**src/rtl/wb_master_seq.sv**
```systemverilog
// wb_master_seq: Wishbone classic initiator running 1..16-beat incrementing word bursts.
// Latency: a zero-wait read beat raises stb 1 cycle after accept and rsp_valid 1 cycle after ack.
// Backpressure: cmd_ready only in IDLE; write beats wait on wdat_valid; read beats hold in RESP until rsp_ready.
// Ports: clk/rst (async, active high); cmd_* command channel; wdat_* write-data channel;
//        rsp_* read-response channel; done/err/busy status; wbm_* Wishbone initiator port.
module wb_master_seq #(
  parameter int TIMEOUT = 255,
  parameter int TSIZE   = 8
) (
  input  logic        clk,
  input  logic        rst,
  input  logic        cmd_valid,
  output logic        cmd_ready,
  input  logic        cmd_we,
  input  logic [31:0] cmd_adr,
  input  logic [3:0]  cmd_sel,
  input  logic [3:0]  cmd_len,
  input  logic        wdat_valid,
  output logic        wdat_ready,
  input  logic [31:0] wdat,
  output logic        rsp_valid,
  input  logic        rsp_ready,
  output logic [31:0] rsp_dat,
  output logic        done,
  output logic        err,
  output logic        busy,
  output logic        wbm_cyc_o,
  output logic        wbm_stb_o,
  output logic        wbm_we_o,
  output logic [31:0] wbm_adr_o,
  output logic [31:0] wbm_dat_o,
  output logic [3:0]  wbm_sel_o,
  input  logic [31:0] wbm_dat_i,
  input  logic        wbm_ack_i
);

  typedef enum logic [2:0] {S_IDLE, S_WDAT, S_BUS, S_RESP, S_NEXT} state_t;

  // Last tcnt value at which stb may still be waiting; the beat aborts on that cycle.
  localparam logic [TSIZE-1:0] TLAST = TSIZE'(TIMEOUT - 1);

  state_t            r_state, w_state_nxt;
  logic [TSIZE-1:0]  r_tcnt, w_tcnt_nxt;
  logic [3:0]        r_bcnt, w_bcnt_nxt;
  logic              r_cmd_ready, r_wdat_ready, r_rsp_valid, r_done, r_err, r_busy;
  logic              r_cyc, r_stb, r_we;
  logic [31:0]       r_rsp_dat, r_adr, r_dat_o;
  logic [3:0]        r_sel;
  logic              w_cmd_ready_nxt, w_wdat_ready_nxt, w_rsp_valid_nxt, w_done_nxt, w_err_nxt;
  logic              w_busy_nxt, w_stb_nxt, w_we_nxt;
  logic [31:0]       w_rsp_dat_nxt, w_adr_nxt, w_dat_o_nxt;
  logic [3:0]        w_sel_nxt;

  logic w_cmd_acc, w_wdat_acc, w_ack, w_tout, w_rsp_acc, w_last;

  assign w_cmd_acc  = (r_state == S_IDLE) && cmd_valid && r_cmd_ready;
  assign w_wdat_acc = (r_state == S_WDAT) && wdat_valid && r_wdat_ready;
  assign w_ack      = (r_state == S_BUS) && wbm_ack_i;
  // Ack wins over timeout when both land on the same edge.
  assign w_tout     = (r_state == S_BUS) && !wbm_ack_i && (r_tcnt == TLAST);
  assign w_rsp_acc  = (r_state == S_RESP) && r_rsp_valid && rsp_ready;
  assign w_last     = (r_bcnt == 4'd0);

  // State and registered outputs
  always_ff @(posedge clk or posedge rst) begin
    if (rst) begin
      r_state      <= S_IDLE;
      r_tcnt       <= '0;
      r_bcnt       <= 4'd0;
      r_cmd_ready  <= 1'b0;
      r_wdat_ready <= 1'b0;
      r_rsp_valid  <= 1'b0;
      r_rsp_dat    <= 32'd0;
      r_done       <= 1'b0;
      r_err        <= 1'b0;
      r_busy       <= 1'b0;
      r_cyc        <= 1'b0;
      r_stb        <= 1'b0;
      r_we         <= 1'b0;
      r_adr        <= 32'd0;
      r_dat_o      <= 32'd0;
      r_sel        <= 4'd0;
    end else begin
      r_state      <= w_state_nxt;
      r_tcnt       <= w_tcnt_nxt;
      r_bcnt       <= w_bcnt_nxt;
      r_cmd_ready  <= w_cmd_ready_nxt;
      r_wdat_ready <= w_wdat_ready_nxt;
      r_rsp_valid  <= w_rsp_valid_nxt;
      r_rsp_dat    <= w_rsp_dat_nxt;
      r_done       <= w_done_nxt;
      r_err        <= w_err_nxt;
      r_busy       <= w_busy_nxt;
      r_cyc        <= w_busy_nxt;
      r_stb        <= w_stb_nxt;
      r_we         <= w_we_nxt;
      r_adr        <= w_adr_nxt;
      r_dat_o      <= w_dat_o_nxt;
      r_sel        <= w_sel_nxt;
    end
  end

  // Next state
  always_comb begin
    w_state_nxt = r_state;
    case (r_state)
      S_IDLE: if (w_cmd_acc) w_state_nxt = cmd_we ? S_WDAT : S_BUS;
      S_WDAT: if (w_wdat_acc) w_state_nxt = S_BUS;
      S_BUS: begin
        if (w_ack)       w_state_nxt = r_we ? S_NEXT : S_RESP;
        else if (w_tout) w_state_nxt = S_IDLE;
      end
      S_RESP: if (w_rsp_acc) w_state_nxt = S_NEXT;
      S_NEXT: begin
        if (w_last) w_state_nxt = S_IDLE;
        else        w_state_nxt = r_we ? S_WDAT : S_BUS;
      end
      default: w_state_nxt = S_IDLE;
    endcase
  end

  // Next values of the registered outputs and datapath
  always_comb begin
    w_bcnt_nxt    = r_bcnt;
    w_we_nxt      = r_we;
    w_adr_nxt     = r_adr;
    w_sel_nxt     = r_sel;
    w_dat_o_nxt   = r_dat_o;
    w_rsp_dat_nxt = r_rsp_dat;
    // Counting only while in BUS makes every entry to BUS start from zero.
    w_tcnt_nxt    = (r_state == S_BUS) ? r_tcnt + 1'b1 : '0;

    if (w_cmd_acc) begin
      w_we_nxt   = cmd_we;
      w_adr_nxt  = cmd_adr & 32'hFFFF_FFFC;
      w_sel_nxt  = cmd_sel;
      w_bcnt_nxt = cmd_len;
    end
    if (w_wdat_acc) w_dat_o_nxt = wdat;
    if (w_ack && !r_we) w_rsp_dat_nxt = wbm_dat_i;
    if ((r_state == S_NEXT) && !w_last) begin
      w_bcnt_nxt = r_bcnt - 4'd1;
      w_adr_nxt  = r_adr + 32'd4;
    end

    // cmd_ready rises only after a full cycle in IDLE, so the earliest
    // re-accept is the cycle after done (and one cycle after reset release).
    w_cmd_ready_nxt  = (r_state == S_IDLE) && (w_state_nxt == S_IDLE);
    w_wdat_ready_nxt = (w_state_nxt == S_WDAT);
    w_stb_nxt        = (w_state_nxt == S_BUS);
    w_rsp_valid_nxt  = (w_state_nxt == S_RESP);
    w_busy_nxt       = (w_state_nxt != S_IDLE);
    w_done_nxt       = ((r_state == S_NEXT) && w_last) || w_tout;
    w_err_nxt        = w_tout;
  end

  assign cmd_ready  = r_cmd_ready;
  assign wdat_ready = r_wdat_ready;
  assign rsp_valid  = r_rsp_valid;
  assign rsp_dat    = r_rsp_dat;
  assign done       = r_done;
  assign err        = r_err;
  assign busy       = r_busy;
  assign wbm_cyc_o  = r_cyc;
  assign wbm_stb_o  = r_stb;
  assign wbm_we_o   = r_we;
  assign wbm_adr_o  = r_adr;
  assign wbm_dat_o  = r_dat_o;
  assign wbm_sel_o  = r_sel;

endmodule

```
**config.mk**
```make
export PLATFORM = asap7
export DESIGN_NAME = wb_master_seq
export DESIGN_NICKNAME = d
export VERILOG_FILES = /design/src/rtl/wb_master_seq.sv
export SDC_FILE = /design/constraint.sdc
export NUM_CORES = 1
export LEC_CHECK = 0
export ABC_AREA = 1
export ABC_CLOCK_PERIOD_IN_PS = 350
export BUFFER_PORTS_ARGS = -buffer_cell BUFx2_ASAP7_75t_R
export CAP_MARGIN = 40
export CORE_AREA = 2 2 13.4 18
export CORNER = BC
export CTS_CLUSTER_SIZE = 30
export DETAILED_ROUTE_END_ITERATION = 8
export DIE_AREA = 0 0 15.4 20
export GPL_TIMING_DRIVEN = 0
export PLACE_DENSITY = 0.81
export SYNTH_ARGS = -nofsm -noshare
export SYNTH_HDL_FRONTEND = slang
export SYNTH_SLANG_ARGS = --single-unit
export TNS_END_PERCENT = 5
```
**constraint.sdc**
```tcl
# times in ps, capacitances in fF
create_clock -name clk -period 350 [get_ports clk]
set_clock_uncertainty 10 [all_clocks]
set_input_delay 52.5 -clock clk [delete_from_list [all_inputs] [get_ports clk]]
set_output_delay 52.5 -clock clk [all_outputs]
set_load 1 [all_outputs]
```
# After elaboration in Yosys (flattened, before gate mapping)
# Cells that the tools add are included.
# classes
n_mux,15
addsub,3
n_reduce_logical,22
n_eq_ne,8
# op_table
op,count
$mux W32,2
$add A32 B3 Y32 const B,1
$mux W3,6
$pmux W3 S5,1
$logic_and A1 B1 Y1,13
$eq A3 B2 Y1 const B,4
$add A8 B1 Y8 const B,1
$eq A8 B8 Y1 const B,1
$mux W4,2
$mux W8,1
$eq A3 B1 Y1 const B,2
$logic_not A3 Y1,2
$mux W2,3
$logic_not A4 Y1,1
$sub A4 B1 Y4 const B,1
$eq A3 B3 Y1 const B,1
$logic_not A1 Y1,3
$reduce_bool A3 Y1,1
$reduce_bool A2 Y1,1
$logic_or A1 B1 Y1,1
# word_totals
elab_cells,63
in_bits,111
register_bits,123
out_inout_bits,109

# Logic depth before layout (Yosys ltp)
# Gate-level depths: netlist (run 1).
# logic_depth
ltp_word,8
mapped_depth,10
depth_no_buf,10

# Worst setup path after synthesis (run 1)
# Ideal clock, no wire load.
# synth_timing
path_type,flip-flop to flip-flop
start,"register r_adr[2], in the netlist wbm_adr_o[2]"
end,"register r_adr[27], in the netlist wbm_adr_o[27]"
required_ps,324.9
period_less_slack_ps,212.1
stages_incl_launch_ff,11
slack_ps,137.9
t_arrival_ps,186.9
path_cell_list,DFFASRHQNx1 NOR2x2 NAND2x2 NOR2x2 NAND3x2 NOR2x2 NAND2x2 INVx4 NAND2x1 AOI21x1 OAI21x1
# synth_between
elab_chain_cells,2
# synth_rtl
element,line,rtl
"start, declared",47,"logic [31:0] r_rsp_dat, r_adr, r_dat_o;"
"start signal, assigned",97,r_adr <= w_adr_nxt;
$add A32 B3 Y32,143,w_adr_nxt = r_adr + 32'd4;
$mux W32,141,if ((r_state == S_NEXT) && !w_last) begin
# No other way between the ends.
# A chain may end at the register's enable or synchronous reset.

# Worst setup path after layout (run 1)
# Same ends and word-level chain as after synthesis.

==> impl_metrics.py, run 1 <==
metrics = {
    "timing": {
        "setup_tns_ps": 0,
        "hold_viol": 0,
        "tightest_slew_ps": 110,
        "fmax_mhz": 4270,
        "finalCritPeriodShare_pct": 67.0,
        "max_slew_margin_pct": 65.7,
        "slew_viol_final": 0,
        "finalSetupViolCount": 0,
        "rsz0062_at_grt": "false",
        "fin_crit_ps": 234,
    },
    "route": {
        "drtPass1Iterations": 4,
        "wl_m3_um": 1150,
        "drc_errors": 0,
        "routed_via_density": 6.26,
        "drt_wl_total_um": 2410,
        "wl_m4_um": 321,
        "vias": 7541,
        "ant_nets": 0,
        "first_iter_violations": 154,
        "drt-wirelength-per-cell_um": 2.00,
        "wl_m2_um": 783,
        "dr.max_layer_used": "M5",
    },
    "synthesis": {
        "synth-seq-cells": 121,
        "netlist_top_cells_area": "DFFASRHQNx1 (49%), AO21x1 (8.4%), AND3x1 (7.6%)",
        "ys_async_sr_fraction_pct": 100,
        "synth_area_leader_cell": "DFFASRHQNx1",
        "synth.avg_cell_area_um2": 0.137,
        "synth_top_area_share_pct": 49.3,
        "synth_cells": 679,
        "synth.most_common_cell": "INVx1",
        "synthDistinctLibCells": 41,
        "seq_area_frac_synth_pct": 49.3,
        "yosys_most_used_dff": "DFFASRHQNx1",
        "synthTopCellsByCount": "INVx1 (139), DFFASRHQNx1 (121), AO21x1 (89)",
        "yosys_warnings": 1,
        "synth.cell_area_um2": 93.1,
    },
    "floorplanning": {
        "ios": 220,
        "core-area_um2": 178,
        "die_w_um": 15.4,
        "start_util_pct": 52.4,
        "rows": 58,
        "die_h_um": 20,
        "fp.dieArea_um2": 308,
    },
    "clock_network": {
        "cts_sinks": 121,
        "clock-root-buffer": "BUFx4",
        "clk_pin_slew_worst_paths_ps": 11,
        "cts_tree": "built",
        "cts_max_level": 4,
        "clockBufferDepth": 2,
        "clk_latency_ps": 63,
        "cts_buffers": 17,
    },
    "global_route": {
        "grt_pass1_vias": 6983,
        "grt_remaining_overflow": 0,
        "grt.total_usage_pct": 9.27,
        "grt_pass1_wl_um": 3690,
        "grt_max_degree": 52,
    },
    "setup_path": {
        "startpoint_type": "flop",
        "reg2reg_slack_ps": 116,
        "critical_path.max_fanout": 5,
        "worstPathRequired_ps": 386,
        "crit_chain": "NOR2x2, NAND2x2, NOR2x2, NAND3x2, NOR2x2, NAND2x2, INVx4, NAND2x1, AOI21x1, OAI21x1",
        "cp_slowest_cell": "DFFASRHQNx1",
        "crit_top_cell": "NOR2x2",
        "critPathCaptureType": "flop",
        "arrival_ps": 271,
        "crit_type": "reg -> reg",
        "critPathMaxStageDelay_ps": 58,
    },
    "cells_and_area": {
        "diodes": 0,
        "drive_gt1_share_pct": 35.7,
        "nets": 1188,
        "syn_to_final_growth_pct": 36.0,
        "instances_no_fill": 1205,
        "design_area_um2": 127,
        "finish.utilization_pct": 71.3,
    },
    "power": {
        "p_leak_uw": 0.0614,
        "power.total_uw": 2690,
        "p_per_area_nw_per_um2": 21200,
        "ir_worst_vdd_uv": 6680,
    },
    "run_status": {
        "status": "complete, no violations",
    },
    "run": {
        "max-cap-violations": 0,
    },
    "place": {
        "io_buffers": 215,
        "dpl.hpwl_um": 1910,
        "post_dp_cell_area_um2": 118,
        "place_inst": 1133,
        "gp_congestion": 0.563,
    },
    "hold_path": {
        "hold_path.class": "in -> reg",
    },
}
==> critical path, delay by kind of cell, from the launching register on <==
family,cells,cell delay [ps]
AOI/OAI and AO/OA,2,18
buffers and inverters,1,10
DFF,1,58
and+or+nand+nor,7,117
==> stage by stage <==
| stage | hold WS [ps] | worst slack, ps |
|---|---|---|
| floorplan | 29.7 | 63.1 |
| global placement | 31.3 | -7.31 |
| global route | 0.0602 | 110 |
| CTS | 0.0713 | 118 |
| detailed placement | 30.8 | 121 |
| finish | 3.06 | 116 |
==> metal layers <==
layer / vias up / track usage (%)
M7: - / 0
M6: 0 / 0
M5: 0 / 4.01
M4: 131 / 5.05
M3: 570 / 18.5
M2: 4000 / 18.1
M1: 2840 / -
==> kinds of logic (layout without fill, tap and decap cells) <==
logic type,after synthesis,in the layout,share of synthesized area (%)
AOI/OAI and AO/OA,167,167,18.5
xor gates and xnor gates,3,3,0.548
buffers and inverters,180,469,9.87
DFF,121,121,49.3
other,2,123,0.0940
and+or+nand+nor,206,206,21.7
==> area by class of cell <==
cell class / count / area [um2]
fillers: 945 / 51.0
flip-flops and latches: 121 / 45.9
inverters: 147 / 6.69
clock buffers: 20 / 4.07
multi-input cells: 376 / 38.0
well taps: 116 / 3.38
clock inverters: 11 / 1.44
plain buffers: 33 / 2.52
tie cells: 123 / 5.38
repair buffers: 258 / 19.3
==> power by group <==
part,switching [uW],leakage [uW],total [uW],internal [uW]
clock network,244,0.00468,592,348
registers,137,0.0136,937,799
logic,611,0.0431,1160,549
total,992,0.0614,2690,1700
==> flip-flops by register name, summed over array words and instances (netlist names), 3 cells and up <==
signal,flops
rsp_dat,32
r_tcnt,8
wbm_adr_o,30
wbm_dat_o,32
wbm_sel_o,4
r_state,3
r_bcnt,4
==> placed cells by master (no fill, tap or decap), types with 2 or more instances in the layout <==
master,count
BUFx2,283
OR3x1,3
TIELOx1,2
INVx2,5
INVx5,3
AOI22x1,7
OA21x2,14
NOR3x1,4
OR4x1,5
OA22x2,3
INVx1,138
BUFx12,3
AND3x1,81
OAI22x1,4
OAI21x1,21
CKINVDCx5p33,2
INVx4,6
AND2x2,16
DFFASRHQNx1,121
NAND2x1,35
AO32x1,3
XOR2x1,2
NAND3x1,4
NOR2x2,4
BUFx16f,2
AOI21x1,15
INVx3,3
TIEHIx1,121
NAND2x2,8
AND3x4,3
AO22x1,6
NOR2x1,37
BUFx10,16
OR2x2,2
AO21x1,89
BUFx3,5
OA211x2,2
==> what timing repair did <==
action,in CTS,in global routing
hold buffers,29,12
resized for setup,0,0
hold endpoints to repair,29,13
setup endpoints to repair,0,0
setup buffers,0,0
==> worst paths after layout <==
check | startpoint | to | depth (start not counted)
min in group asynchronous | rst | wbm_dat_o[10] | 3
min | wbm_dat_i[15] | rsp_dat[15] | 3
max in group asynchronous | rst | wbm_adr_o[28] | 5
min reg2reg | r_bcnt[2] | r_bcnt[2] | 1
max reg2reg | wbm_adr_o[2] | wbm_adr_o[27] | 10
max | wbm_adr_o[2] | wbm_adr_o[27] | 10
No activity file was read; power rests on OpenSTA's default activity.
==> inputs of run 2 (changes only) <==
- ABC_CLOCK_PERIOD_IN_PS: 350 -> 240
- clock period: 350 -> 240 ps (I/O delays scaled with it)
==> impl_metrics.py, run 2 (synthesis results as in run 1) <==
metrics = {
    "timing": {
        "fin_crit_ps": 233,
        "hold_viol": 0,
        "finalSetupViolCount": 0,
        "fmax_mhz": 4290,
        "setup_tns_ps": 0,
        "slew_viol_final": 0,
        "finalCritPeriodShare_pct": 97.1,
        "tightest_slew_ps": 106,
        "max_slew_margin_pct": 66.8,
        "rsz0062_at_grt": "false",
    },
    "setup_path": {
        "rr_worst_depth": 10,
        "reg2reg_slack_ps": 7,
        "rr_endpoint": "wbm_adr_o[27]",
        "critPathMaxStageDelay_ps": 58,
        "cp_slowest_cell": "DFFASRHQNx1",
        "critPathCaptureType": "flop",
        "critical_path.max_fanout": 5,
        "cp_top_family": "simple AND/OR/NAND/NOR gates",
        "arrival_ps": 269,
        "worstPathRequired_ps": 276,
        "rr_startpoint": "wbm_adr_o[2]",
        "startpoint_type": "flop",
        "crit_type": "reg -> reg",
        "cp.buffers_inverters": 1,
        "crit_chain": "NOR2x2, NAND2x2, NOR2x2, NAND3x2, NOR2x2, NAND2x2, INVx4, NAND2x1, AOI21x1, OAI21x1",
        "crit_top_cell": "NOR2x2",
    },
    "hold_path": {
        "holdPathStages": 5,
        "min_from": "cmd_adr[5]",
        "hold_end": "wbm_adr_o[5]",
        "hold_path.class": "in -> reg",
    },
    "clock_network": {
        "cts_tree": "built",
        "clockBufferDepth": 2,
        "clock-root-buffer": "BUFx4",
        "cts_buffers": 17,
        "cts_sinks": 121,
        "clk_latency_ps": 63,
        "clk_pin_slew_worst_paths_ps": 12,
        "cts_max_level": 4,
    },
    "cells_and_area": {
        "drive_gt1_share_pct": 44.9,
        "instances_no_fill": 1386,
        "diodes": 0,
        "syn_to_final_growth_pct": 50.0,
        "final_common_cell": "BUFx2",
        "multi_input_area_um2": 38.0,
        "nets": 1368,
        "final_cell_mix": "BUFx2 (456), INVx1 (138), DFFASRHQNx1 (121), TIEHIx1 (121), AO21x1 (89)",
        "seqCellArea_um2": 45.9,
        "fillers": 748,
    },
    "floorplanning": {
        "rows": 58,
        "ios": 220,
        "die_h_um": 20,
        "start_util_pct": 52.4,
        "core-area_um2": 178,
        "fp.dieArea_um2": 308,
        "die_w_um": 15.4,
    },
    "global_route": {
        "grt.total_usage_pct": 10.8,
        "grt_max_degree": 50,
        "grt_pass1_vias": 8113,
        "grt_remaining_overflow": 0,
        "grt_pass1_wl_um": 4290,
    },
    "place": {
        "gp_congestion": 0.572,
        "place_inst": 1133,
        "io_buffers": 215,
        "dpl.hpwl_um": 1890,
    },
    "route": {
        "drt_wl_total_um": 2810,
        "routed_via_density": 6.23,
        "first_iter_violations": 202,
        "vias": 8639,
        "drtPass1Iterations": 3,
        "drt-wirelength-per-cell_um": 2.03,
        "ant_nets": 0,
        "drc_errors": 0,
    },
    "power": {
        "p_leak_uw": 0.0696,
        "ir_worst_vdd_uv": 10700,
        "p_per_area_nw_per_um2": 28800,
    },
    "run": {
        "max-cap-violations": 0,
    },
    "run_status": {
        "status": "complete, no violations",
    },
}
## run 2: stage by stage
stage	total power (uW)	setup WS, ps	cell area (um2)	utilization [%]	hold slack, ps
floorplan	2520	27.9	98.4	-	26.8
finish	4020	6.99	140	78.6	1.53
global placement	3050	13.3	117	66.1	30.7
CTS	3970	5.66	138	77.9	0.562
global route	4150	0.720	140	78.6	-0.282
detailed placement	3060	13.2	118	66.5	31.0
## run 2: area by class of cell
class / instances / share of cell area [%]
tie: 123 / 3.85
clock buffer: 18 / 2.46
tap: 116 / 2.42
buffer: 33 / 1.81
inverter: 147 / 4.79
sequential: 121 / 32.9
clock inverter: 14 / 1.31
multi-input combinational: 376 / 27.2
timing repair buffer: 438 / 23.3
## run 2: worst max-delay path by stage
stage / cells past startpoint / start / to / slack, ps
after floorplan: 10 / wbm_adr_o[2] / wbm_adr_o[27] / 28
after global placement: 10 / wbm_adr_o[2] / wbm_adr_o[27] / 13
after detailed placement: 10 / wbm_adr_o[2] / wbm_adr_o[27] / 13
after CTS: 8 / r_state[1] / wbm_adr_o[29] / 6
after global routing: 10 / wbm_adr_o[2] / wbm_adr_o[27] / 0.7
final: 10 / wbm_adr_o[2] / wbm_adr_o[27] / 7
## run 2: worst reg2reg max path, stage delays in order (launching register included)
cell and delay, ps:
DFFASRHQNx1 58, NOR2x2 19, NAND2x2 14, NOR2x2 16, NAND3x2 23, NOR2x2 21
NAND2x2 18, INVx4 10, NAND2x1 10, AOI21x1 8, OAI21x1 9
## run 2: routing by layer
metal,routed length [um],global-route usage [%],share of wire [%],vias up
M1,-,-,-,3202
M7,0,0,0,-
M3,1430,23.1,51,729
M5,147,3.84,5.2,0
M6,0,0,0,0
M2,857,20.3,30,4572
M4,382,5.43,14,136
## run 2: report_power, final
group          switching [uW]  total, uW  leakage, uW  internal (uW)
clock network             376        819      0.00435            442
logic                     953       1830       0.0516            880
registers                 199       1360       0.0136           1170
## run 2: timing repair
item / in CTS / in global routing
gates resized for setup: 0 / 0
hold buffers: 205 / 8
setup buffers: 0 / 8
hold endpoints to repair: 150 / 8
setup endpoints to repair: 0 / 2
==> inputs of run 3 (changes only) <==
- CELL_PAD_IN_SITES_DETAIL_PLACEMENT: not set -> 1
- CELL_PAD_IN_SITES_GLOBAL_PLACEMENT: not set -> 1
- CORE_AREA: 2 2 13.4 18 -> 2 2 14.9 20.2
- DIE_AREA: 0 0 15.4 20 -> 0 0 16.9 22.2
- PLACE_DENSITY: 0.81 -> not set
- PLACE_DENSITY_LB_ADDON: not set -> 0.1
==> impl_metrics.py, run 3 (synthesis results as in run 1) <==
metrics = {
    "global_route": {
        "grt_pass1_wl_um": 4680,
        "grt_pass1_vias": 8447,
        "gr-usage-m3_pct": 22.5,
        "grt_remaining_overflow": 0,
        "grt.total_usage_pct": 10.0,
        "grt.busiest_layer": "M3",
        "m2_usage_pct": 19.0,
        "grt_max_degree": 45,
        "grt_use_m4_pct": 3.76,
    },
    "floorplanning": {
        "rows": 66,
        "start_util_pct": 40.8,
        "core-area_um2": 228,
        "ios": 220,
        "die_h_um": 22.2,
        "die_w_um": 16.9,
        "fp.dieArea_um2": 375,
    },
    "timing": {
        "setup_ws_ps": 7.47,
        "hold_viol": 0,
        "rsz0062_at_grt": "true",
        "fin_crit_ps": 233,
        "finalCritPeriodShare_pct": 96.9,
        "finalSetupViolCount": 0,
        "fmax_mhz": 4300,
        "tightest_slew_ps": 115,
        "max_slew_margin_pct": 64.1,
        "slew_viol_final": 0,
    },
    "place": {
        "io_buffers": 215,
        "post_dp_cell_area_um2": 119,
        "gp_congestion": 0.569,
        "dpl.hpwl_um": 2100,
        "dp_slack_ps": 7.75,
        "place_inst": 1149,
    },
    "power": {
        "p_per_area_nw_per_um2": 28900,
        "p_leak_uw": 0.0700,
        "ir_worst_vdd_uv": 7190,
    },
    "clock_network": {
        "clockBufferDepth": 2,
        "clk_pin_slew_worst_paths_ps": 11,
        "cts_sinks": 121,
        "cts_tree": "built",
        "cts_buffers": 17,
        "clock-root-buffer": "BUFx4",
        "cts_max_level": 4,
        "clk_latency_ps": 63,
    },
    "setup_path": {
        "arrival_ps": 270,
        "critical_path.max_fanout": 10,
        "crit_type": "reg -> reg",
        "rr_endpoint": "wbm_adr_o[27]",
        "worstPathRequired_ps": 277,
        "rr_worst_depth": 6,
        "startpoint_type": "flop",
        "rr_startpoint": "r_state[1]",
        "critPathCaptureType": "flop",
        "reg2reg_slack_ps": 7,
    },
    "cells_and_area": {
        "syn_to_final_growth_pct": 50.7,
        "finish.utilization_pct": 61.5,
        "final_cell_mix": "BUFx2 (464), INVx1 (138), DFFASRHQNx1 (121), TIEHIx1 (121), AO21x1 (89)",
        "design_area_um2": 140,
        "instances_no_fill": 1408,
        "drive_gt1_share_pct": 45.1,
        "fillers": 1872,
        "final_common_cell": "BUFx2",
        "nets": 1374,
        "diodes": 0,
    },
    "hold_path": {
        "hold_path.class": "in -> reg",
        "hold_end": "wbm_adr_o[30]",
        "holdPathStages": 5,
        "min_from": "cmd_adr[30]",
    },
    "route": {
        "vias": 8544,
        "drtPass1Iterations": 2,
        "ant_nets": 0,
        "drc_errors": 0,
        "drt_wl_total_um": 3140,
        "first_iter_violations": 130,
        "drt-wirelength-per-cell_um": 2.23,
        "routed_via_density": 6.07,
    },
    "run_status": {
        "status": "complete, no violations",
    },
    "run": {
        "max-cap-violations": 0,
    },
}
run 3: cell count changes in the layout (fill, tap and decap cells not counted), sizes merged:
cell     before  now
BUF         489  499
INV         159  157
CKINVDC       2    0
run 3: where the power goes:
part           internal, uW  leakage [uW]  switching [uW]  total, uW
clock                   517       0.00460             337        854
combinational           880        0.0518             959       1840
sequential             1170        0.0136             202       1370
total                  2560        0.0700            1500       4060
run 3: how the worst max path moves through the flow:
stage,start,endpoint,depth (start not counted)
2_1_floorplan,wbm_adr_o[2],wbm_adr_o[27],10
3_3_place_gp,r_state[1],wbm_adr_o[4],7
3_5_place_dp,r_state[1],wbm_adr_o[4],7
4_1_cts,r_state[1],wbm_adr_o[4],7
5_1_grt,r_bcnt[0],wbm_adr_o[10],9
6_report,r_state[1],wbm_adr_o[27],6
run 3: what timing repair did:
| action | 4_1_cts | 5_1_grt |
|---|---|---|
| hold buffers | 220 | 3 |
| endpoints found under the hold margin | 151 | 3 |
| setup buffers | 0 | 4 |
| resized for setup | 0 | 1 |
| setup endpoints to repair | 0 | 12 |
run 3: layer usage:
metal  part of all wire (%)  vias up  routed length, um
M1                        -     3214                  -
M2                       33     4692               1040
M3                       52      508               1640
M4                      9.5      130                299
M5                      5.1        0                160
M6                        0        0                  0
M7                        0        -                  0
run 3: cell type report:
class / instances / area (um2) / area share (%)
Sequential cell: 121 / 45.9 / 32.7
Multi-Input combinational cell: 376 / 38.0 / 27.1
Timing Repair Buffer: 444 / 32.9 / 23.5
Inverter: 147 / 6.69 / 4.77
Tie cell: 123 / 5.38 / 3.83
Clock buffer: 22 / 4.30 / 3.07
Tap cell: 132 / 3.85 / 2.74
Buffer: 33 / 2.54 / 1.81
Clock inverter: 10 / 0.787 / 0.561
run 3: through the flow:
step                total power, uW  TNS (ps)  hold slack, ps
CTS                            4040         0          0.0521
detailed placement             3080         0            31.5
floorplan                      2520         0            26.8
global placement               3070         0            31.9
finish                         4060         0            3.43
global route                   4210     -2.81           0.905
run 3: worst max-delay path, cell delays in order, from the launching register on:
cell         delay (ps)
DFFASRHQNx1          52
AND3x4               32
NAND2x2              23
BUFx2                34
BUFx4f               27
AOI21x1              12
OAI21x1              10
